===== config.mk =====
export PLATFORM = asap7
export DESIGN_NAME = square_unit
export DESIGN_NICKNAME = d
export VERILOG_FILES = /design/src/rtl/square_unit_pkg.sv /design/src/rtl/square_unit_cla.sv /design/src/rtl/square_unit.sv
export SDC_FILE = /design/constraint.sdc
export NUM_CORES = 1
export LEC_CHECK = 0
export BUFFER_PORTS_ARGS = -buffer_cell BUFx2_ASAP7_75t_R
export CAP_MARGIN = 20
export CORE_MARGIN = 1.5
export CORE_UTILIZATION = 60
export CORNER = WC
export DETAILED_ROUTE_END_ITERATION = 8
export PLACE_DENSITY = 0.82
export REMOVE_ABC_BUFFERS = 1
export SLEW_MARGIN = 5
export SYNTH_ARGS = -nofsm -noshare
export SYNTH_HDL_FRONTEND = slang
export SYNTH_SLANG_ARGS = --single-unit

===== constraint.sdc =====
# times in ps, capacitances in fF
create_clock -name clk -period 2240 [get_ports clk]
set_input_delay 560 -clock clk [delete_from_list [all_inputs] [get_ports clk]]
set_output_delay 560 -clock clk [all_outputs]
set_load 10 [all_outputs]

===== src/rtl/square_unit_pkg.sv =====
// Shared definitions for the iterative squarer: FSM encoding and default root width.
// Latency: n/a (types and constants only).
// Backpressure: n/a.
package square_unit_pkg;

    localparam int WIDTH_DEFAULT = 8;

    // 2'b11 is unused; the FSM steers it back to IDLE.
    typedef enum logic [1:0] {
        IDLE = 2'b00,
        CALC = 2'b01,
        DONE = 2'b10
    } state_e;

endpackage


===== src/rtl/square_unit_cla.sv =====
// N-bit carry-lookahead adder built from 4-bit lookahead groups, rippling between groups.
// Latency: purely combinational.
// Backpressure: none.
module square_unit_cla #(
    parameter int N = 16            // must be a multiple of 4
) (
    input  logic [N-1:0] a_i,
    input  logic [N-1:0] b_i,
    input  logic         ci_i,
    output logic [N-1:0] s_o,
    output logic         co_o
);

    logic [N-1:0] p;
    logic [N-1:0] g;

    assign p = a_i ^ b_i;
    assign g = a_i & b_i;

    // Each bit's carry is expanded from its group's carry-in and the
    // generate/propagate terms below it; k==4 produces the group carry-out.
    always_comb begin
        logic grp_c;
        logic ck;
        logic term;
        s_o   = '0;
        grp_c = ci_i;
        ck    = 1'b0;
        term  = 1'b0;
        for (int base = 0; base < N; base += 4) begin
            for (int k = 0; k <= 4; k++) begin
                ck = grp_c;
                for (int j = 0; j < k; j++) begin
                    ck = ck & p[base+j];
                end
                for (int j = 0; j < k; j++) begin
                    term = g[base+j];
                    for (int m = j + 1; m < k; m++) begin
                        term = term & p[base+m];
                    end
                    ck = ck | term;
                end
                if (k < 4) begin
                    s_o[base+k] = p[base+k] ^ ck;
                end else begin
                    grp_c = ck;
                end
            end
        end
        co_o = grp_c;
    end

endmodule


===== src/rtl/square_unit.sv =====
// Iterative radix-2 shift-add squarer: W-bit root in, 2W-bit square out.
// Latency: ready_o rises exactly WIDTH edges after the edge that accepts start_i.
// Backpressure: start_i only accepted in IDLE/DONE; requests during CALC are dropped.
module square_unit
    import square_unit_pkg::*;
#(
    parameter int WIDTH = WIDTH_DEFAULT     // even, >= 2
) (
    input  logic                 clk,
    input  logic                 rst_n,
    input  logic                 start_i,
    input  logic [WIDTH-1:0]     root_i,
    output logic [2*WIDTH-1:0]   square_o,
    output logic                 busy_o,
    output logic                 ready_o
);

    localparam int W2    = 2 * WIDTH;
    localparam int CNT_W = $clog2(WIDTH);
    localparam logic [CNT_W-1:0] CNT_LAST = CNT_W'(WIDTH - 1);

    state_e             state_q, state_d;
    logic [W2-1:0]      acc_q, acc_d;
    logic [W2-1:0]      mcand_q, mcand_d;
    logic [W2-1:0]      square_q, square_d;
    logic [WIDTH-1:0]   mult_q, mult_d;
    logic [CNT_W-1:0]   cnt_q, cnt_d;

    logic [W2-1:0]      addend;
    logic [W2-1:0]      acc_sum;
    logic               add_co_unused;

    // Partial product for this iteration: the shifted multiplicand, gated by the current multiplier LSB.
    assign addend = mult_q[0] ? mcand_q : '0;

    // Accumulate adder; the square always fits in 2W bits so the carry-out is never needed.
    square_unit_cla #(.N(W2)) u_cla (
        .a_i  (acc_q),
        .b_i  (addend),
        .ci_i (1'b0),
        .s_o  (acc_sum),
        .co_o (add_co_unused)
    );

    // Next-state logic: load on accepted start, one shift-add per CALC edge, publish on the last one.
    always_comb begin
        state_d  = state_q;
        acc_d    = acc_q;
        mcand_d  = mcand_q;
        mult_d   = mult_q;
        cnt_d    = cnt_q;
        square_d = square_q;
        case (state_q)
            IDLE, DONE: begin
                if (start_i) begin
                    mcand_d = {{WIDTH{1'b0}}, root_i};
                    mult_d  = root_i;
                    acc_d   = '0;
                    cnt_d   = '0;
                    state_d = CALC;
                end
            end
            CALC: begin
                acc_d   = acc_sum;
                mcand_d = mcand_q << 1;
                mult_d  = mult_q >> 1;
                cnt_d   = cnt_q + CNT_W'(1);
                if (cnt_q == CNT_LAST) begin
                    // Result register only ever sees the completed sum.
                    square_d = acc_sum;
                    state_d  = DONE;
                end
            end
            default: begin
                state_d = IDLE;
            end
        endcase
    end

    // State and datapath registers; reset discards any in-flight operation.
    always_ff @(posedge clk or negedge rst_n) begin
        if (!rst_n) begin
            state_q  <= IDLE;
            acc_q    <= '0;
            mcand_q  <= '0;
            mult_q   <= '0;
            cnt_q    <= '0;
            square_q <= '0;
        end else begin
            state_q  <= state_d;
            acc_q    <= acc_d;
            mcand_q  <= mcand_d;
            mult_q   <= mult_d;
            cnt_q    <= cnt_d;
            square_q <= square_d;
        end
    end

    assign square_o = square_q;
    assign busy_o   = (state_q == CALC);
    assign ready_o  = (state_q == DONE);

endmodule


==> results of run 1 <==
-- power breakdown --
group | internal [mW] | switching [mW]
clock | 0.00689 | 0.00876
combinational | 0.0289 | 0.0511
sequential | 0.0420 | 0.0106
total | 0.0778 | 0.0704
-- state kept, by name, indices dropped and copies added (netlist names) --
| signal | count |
|---|---|
| mcand_q | 16 |
| mult_q | 8 |
| square_o | 16 |
| acc_q | 16 |
| cnt_q | 3 |
| state_q | 2 |
-- cell families after synthesis --
family | synth area share [%]
AOI/OAI and AO/OA | 23.3
adders and majority gates | 5.58
buffers and inverters | 10.7
DFF | 48.7
other | 0.0920
and+or+nand+nor | 11.7
-- metrics by stage --
step	utilization, %	total power, mW	setup WS (ps)	area, µm²
after floorplan	-	0.120	898	48.0
after global placement	68.3	0.132	930	52.3
after detailed placement	68.3	0.133	890	52.3
after CTS	70.2	0.149	878	53.7
after global routing	70.2	0.154	803	53.7
final	70.2	0.149	878	53.7
-- synthesized netlist by cell type, types with 2 or more instances --
| library cell | number |
|---|---|
| AND2x2 | 2 |
| AND3x1 | 14 |
| AND4x1 | 13 |
| AND5x1 | 3 |
| AO21x1 | 9 |
| AO221x1 | 17 |
| AO31x2 | 5 |
| AO32x1 | 2 |
| AOI21x1 | 13 |
| BUFx2 | 16 |
| BUFx3 | 2 |
| BUFx6f | 3 |
| DFFASRHQNx1 | 61 |
| FAx1 | 13 |
| INVx1 | 67 |
| NAND2x1 | 3 |
| NOR2x1 | 14 |
| OA21x2 | 5 |
| OA31x2 | 4 |
| OAI21x1 | 4 |
| OAI22x1 | 20 |
| OR3x1 | 5 |
-- final cells by class --
| type | instances | area (µm²) | area share, % |
|---|---|---|---|
| clock inverter | 3 | 0.219 | 0.407 |
| timing repair buffer | 33 | 2.42 | 4.51 |
| sequential | 61 | 23.1 | 43.1 |
| clock buffer | 13 | 1.18 | 2.20 |
| inverter | 67 | 2.93 | 5.46 |
| tap | 64 | 1.87 | 3.48 |
| tie | 61 | 2.67 | 4.97 |
| multi-input combinational | 151 | 19.3 | 35.9 |
-- how the worst min path moves through the flow --
stage                       from            to  slack, ps  cells after the start
floorplan           square_o[10]  square_o[10]         81                      1
global placement        acc_q[2]      acc_q[2]         84                      1
detailed placement      acc_q[8]      acc_q[8]         83                      1
CTS                     acc_q[1]      acc_q[1]         83                      1
global route         square_o[8]   square_o[8]         86                      1
finish               square_o[7]   square_o[7]         83                      1
-- routing by layer --
layer | global-route usage [%] | routed length (µm)
M7 | 0 | 0
M3 | 14.5 | 401
M4 | 1.96 | 99
M6 | 0 | 0
M5 | 2.46 | 28
M2 | 17.0 | 270
-- critical path, delay by kind of cell, from the launching register on --
kind,cells,cell delay (ps)
adder cells (fa/ha/maj),12,481
buffers and inverters,12,398
AND/OR/NAND/NOR,3,182
AO/OA/AOI/OAI,4,180
flip-flops,1,87
==> results by group, run 1 <==
Timing
  – Fin Hold WS: 82.5 ps
  – Sum Neg Setup Slack: 0 ps
  – Final Setup Violations: 0
  – Worst relative slew slack: 20.1%
  – Worst Clk Skew: 9.13 ps
  – F_max: 734 MHz
  – RSZ-0062 raised after global routing: no
  – Hold Fails Final Rpt: 0
  – Final Critical Period: 1362 ps
  – Worst-margin pin slew: 256 ps
  – Final worst-path cycle share: 60.8%
  – Max Slew Vio Count: 0

Placement
  – RePlAce Congestion: 0.560
  – Detailed placer's ending HPWL: 565 µm
  – DP Cell Count: 437
  – Port Buffer Count: 28

Worst setup path
  – CP arrival: 1425 ps
  – Slowest Stage Delay on Critical Path: 93 ps
  – Worst setup SP type: flip-flop
  – Worst EP required: 2302 ps
  – Critical path type: reg2reg
  – Slowest cell on crit path: BUFx2
  – R2r setup slk: 878 ps
  – Worst r2r path cells: 31
  – Worst r2r dst: acc_q[15]
  – Critical Path Fanout Max: 22
  – R2r startpoint: mult_q[0]
  – CP Capture Point: acc_q[15]
  – Critical Path Source: mult_q[0]
  – Crit path capture type: flip-flop
  – Critical path's most frequent cell: FAx1

Pwr
  – Max rail drop VDD: 810 µV
  – Leakage: 420 nW
  – PD cells: 2770 mW/mm²

Yosys
  – Largest cells by area after synthesis: DFFASRHQNx1, INVx1, OAI22x1, FAx1, AO221x1
  – Seq/Total Area, Yosys: 48.7%
  – Synthesized area: 47.5 µm²
  – Share of the synthesized area in the top cell type: 48.7%
  – Average size of a mapped cell: 0.157 µm²
  – Main synth FF type: DFFASRHQNx1
  – Warnings from Yosys: 1
  – Leading area contributor after synthesis: DFFASRHQNx1
  – Ys async rst share: 100%
  – Syn Inst Count: 303
  – Synth cell types: 30
  – Seq cells post-synth: 61

Detailed routing
  – Vias/cell: 6.76
  – Final WL: 800 µm
  – Initial detailed-routing violation count: 144
  – Vias: 3,062
  – DRC: 0
  – First drt pass iteration count: 4
  – Final ANT Viol Nets: 0
  – Wire per inst: 1.77 µm

Clock network
  – Clk sinks: 61
  – Hold Buf Count CTS: 0
  – Setup bufs post-CTS: 0
  – CTS tree: done
  – Max clock buf depth: 2
  – TritonCTS Buffers: 9
  – Clock root buffer: BUFx2
  – Clock latency on the worst-skew pair: 92 ps
  – Clk slew on worst S/H paths: 45 ps
  – Post-CTS Resized: 0
  – CTS H-Tree Depth: 3

Die
  – Die area: 142 µm²
  – Core Rows: 32
  – Chip Height: 11.9 µm
  – Starting density of the core: 62.1%
  – Die Wd: 11.9 µm
  – Num ports: 29
  – Core ar.: 76.5 µm²

Finish
  – Ant diodes: 0
  – Area growth, synth to finish: 12.9%
  – Commonest non-fill, non-tap cell in the layout: INVx1
  – Fraction of layout cells with a size suffix above 1: 17.5%
  – NumNets Final: 408
  – Fillcell total: 389
  – Final std cells w/o fill: 453
  – Commonest cells after routing, fill and taps aside: INVx1, DFFASRHQNx1, TIEHIx1

GRT
  – Grt ovf: 0
  – First-pass GRT wire length: 1.33 mm
  – Number of global-route vias before repair: 2,902
  – Gr usage total: 7.32%
  – Largest net degree at the start of global routing: 33

Worst hold path
  – Worst Hold Class: reg2reg

Outcome
  – Outcome: completed

Run
  – Max-cap violations: 0
(Power assumes the default switching activity.)
==> run 2: changes to the inputs <==
==> constraint.sdc (replaced) <==
# times in ps, capacitances in fF
create_clock -name clk -period 1420 [get_ports clk]
set_input_delay 355 -clock clk [delete_from_list [all_inputs] [get_ports clk]]
set_output_delay 355 -clock clk [all_outputs]
set_load 10 [all_outputs]
==> results by group, run 2 (same netlist as run 1, synthesis figures left out) <==
Worst setup path
  – Kind of cell adding the most delay to the critical path: adder cells
  – Slowest Stage Delay on Critical Path: 147 ps (+54 ps)
  – R2r startpoint: mult_q[0]
  – Critical path's most frequent cell: FAx1
  – Slowest cell on crit path: DFFASRHQNx1
  – CP arrival: 1371 ps (-53 ps)
  – Worst r2r dst: acc_q[15]
  – Worst r2r path cells: 30 (-3.2%)
  – Critical Path Fanout Max: 9 (-59%)
  – Critical path type: reg2reg
  – Worst setup SP type: flip-flop
  – Worst EP required: 1484 ps (-818 ps)
  – WP buf/inv: 11 (-1)
  – R2r setup slk: 113 ps (-765 ps)
  – Crit path capture type: flip-flop

Timing
  – Hold Fails Final Rpt: 0 (unchanged)
  – Final Setup Violations: 0 (unchanged)
  – Worst relative slew slack: 20.1% (-0.026 points)
  – Worst-margin pin slew: 256 ps (+0.0825 ps)
  – Max Slew Vio Count: 0 (unchanged)
  – Final Critical Period: 1307 ps (-55.3 ps)
  – RSZ-0062 raised after global routing: no
  – Worst Slack Setup Final: 113 ps (-765 ps)
  – Worst Clk Skew: 8.66 ps (-0.467 ps)
  – Fin Hold WS: 82.9 ps (+0.417 ps)
  – Final worst-path cycle share: 92.0% (+31 points)
  – Sum Neg Setup Slack: 0 ps (unchanged)
  – F_max: 765 MHz (+4.2%)

Die
  – Starting density of the core: 62.1% (unchanged)
  – Chip Height: 11.9 µm (unchanged)
  – Core Rows: 32 (unchanged)
  – Die Wd: 11.9 µm (unchanged)
  – Num ports: 29 (unchanged)
  – Core ar.: 76.5 µm² (unchanged)
  – Die area: 142 µm² (unchanged)

Detailed routing
  – Initial detailed-routing violation count: 76 (-47%)
  – DR WL M3: 410 µm (+2.2%)
  – M2 wire length: 292 µm (+8.1%)
  – Length of routed M4 wiring: 77 µm (-22%)
  – First drt pass iteration count: 4 (unchanged)
  – Vias/cell: 6.75 (about the same)
  – DRC: 0 (unchanged)
  – Final ANT Viol Nets: 0 (unchanged)
  – Wire per inst: 1.79 µm (+1.3%)
  – Vias: 3,066 (+0.13%)
  – Final WL: 812 µm (+1.5%)

Finish
  – Commonest non-fill, non-tap cell in the layout: INVx1
  – NumNets Final: 409 (+0.25%)
  – Ant diodes: 0 (unchanged)
  – Area growth, synth to finish: 13.4%
  – Fin area: 53.9 µm² (+0.43%)
  – Core Util, Final: 70.5% (+0.30 points)
  – Commonest cells after routing, fill and taps aside: INVx1, DFFASRHQNx1, TIEHIx1
  – Fillcell total: 384 (-1.3%)
  – Final std cells w/o fill: 454 (+0.22%)
  – Fraction of layout cells with a size suffix above 1: 17.7% (+0.21 points)

Pwr
  – Clk pwr share: 11.5% (+1.0 points)
  – Net Sw Power: 0.111 mW (+58%)
  – Leakage: 425 nW (+1.2%)
  – Register share of total power: 35.5% (about the same)
  – Int Pwr: 0.126 mW (+61%)
  – Max rail drop VDD: 1260 µV (+56%)
  – Switching part of the total: 46.9% (-0.51 points)
  – Gate power share: 53.1% (-0.9 points)
  – Pwr Total: 0.237 mW (+59%)
  – PD cells: 4400 mW/mm² (+59%)

Placement
  – Detailed placer's ending HPWL: 577 µm (+2.1%)
  – DP Cell Count: 438 (+0.23%)
  – RePlAce Congestion: 0.564 (+0.68%)
  – Port Buffer Count: 28 (unchanged)
  – Pre-CTS WS: 129 ps (-761 ps)
  – Post-DP Area: 52.4 µm² (+0.14%)

Clock network
  – Clock latency on the worst-skew pair: 93 ps (about the same)
  – Max clock buf depth: 2 (unchanged)
  – Setup bufs post-CTS: 0 (unchanged)
  – Clk slew on worst S/H paths: 45 ps (about the same)
  – Hold Buf Count CTS: 0 (unchanged)
  – Clk sinks: 61 (unchanged)
  – Clock root buffer: BUFx2
  – TritonCTS Buffers: 9 (unchanged)
  – CTS H-Tree Depth: 3 (unchanged)
  – CTS tree: done
  – Post-CTS Resized: 0 (unchanged)

GRT
  – Grt ovf: 0 (unchanged)
  – Number of global-route vias before repair: 2,919 (+0.59%)
  – Gr usage total: 7.59% (+0.27 points)
  – Largest net degree at the start of global routing: 35 (+6.1%)
  – First-pass GRT wire length: 1.37 mm (+3.0%)

Outcome
  – Outcome: completed

Worst hold path
  – Worst hold stages: 1 (unchanged)
  – Hold Startpoint: square_o[6]
  – Worst Hold End: square_o[6]
  – Worst Hold Class: reg2reg

Run
  – Max-cap violations: 0 (unchanged)
[run 2: changes by cell type in the layout (fill, tap and decap cells not counted), sizes merged]
cell  previous run  this run
INV             70        69
BUF             46        48
[run 2: worst max path at each step]
stage | to | from | cells after the start
2_1_floorplan | acc_q[15] | mult_q[0] | 29
3_3_place_gp | acc_q[15] | mult_q[0] | 30
3_5_place_dp | acc_q[15] | mult_q[0] | 30
4_1_cts | acc_q[15] | mult_q[0] | 30
5_1_grt | acc_q[15] | mult_q[0] | 30
6_report | acc_q[15] | mult_q[0] | 30
[run 2: per-layer routing]
layer / share of wire (%) / up-vias / track usage, %
M1: - / 1102 / -
M2: 36 / 1738 / 17.3
M3: 50 / 197 / 15.1
M4: 9.5 / 29 / 1.93
M5: 3.8 / 0 / 2.90
M6: 0 / 0 / 0
M7: 0 / - / 0
[run 2: power groups by stage]
stage	registers [mW]	clock network (mW)	logic (mW)
final	0.0841	0.0271	0.126
after global routing	0.0856	0.0288	0.132
after CTS	0.0841	0.0274	0.126
after detailed placement	0.0851	0	0.125
after global placement	0.0847	0	0.124
after floorplan	0.0854	0	0.104
[run 2: layout make-up]
class | instances | area [µm²] | share of cell area, %
Clock inverter | 2 | 0.146 | 0.270
Sequential cell | 61 | 23.1 | 42.9
Timing Repair Buffer | 34 | 2.49 | 4.62
Tap cell | 64 | 1.87 | 3.46
Inverter | 67 | 2.93 | 5.44
Tie cell | 61 | 2.67 | 4.95
Clock buffer | 14 | 1.41 | 2.62
Multi-Input combinational cell | 151 | 19.3 | 35.7
[run 2: worst register-to-register path: cells and delay by family (launching register included)]
kind,cells,stage delay (ps)
buffers and inverters,11,298
and+or+nand+nor,3,181
DFF,1,147
AOI/OAI and AO/OA,4,178
adders and majority gates,12,476
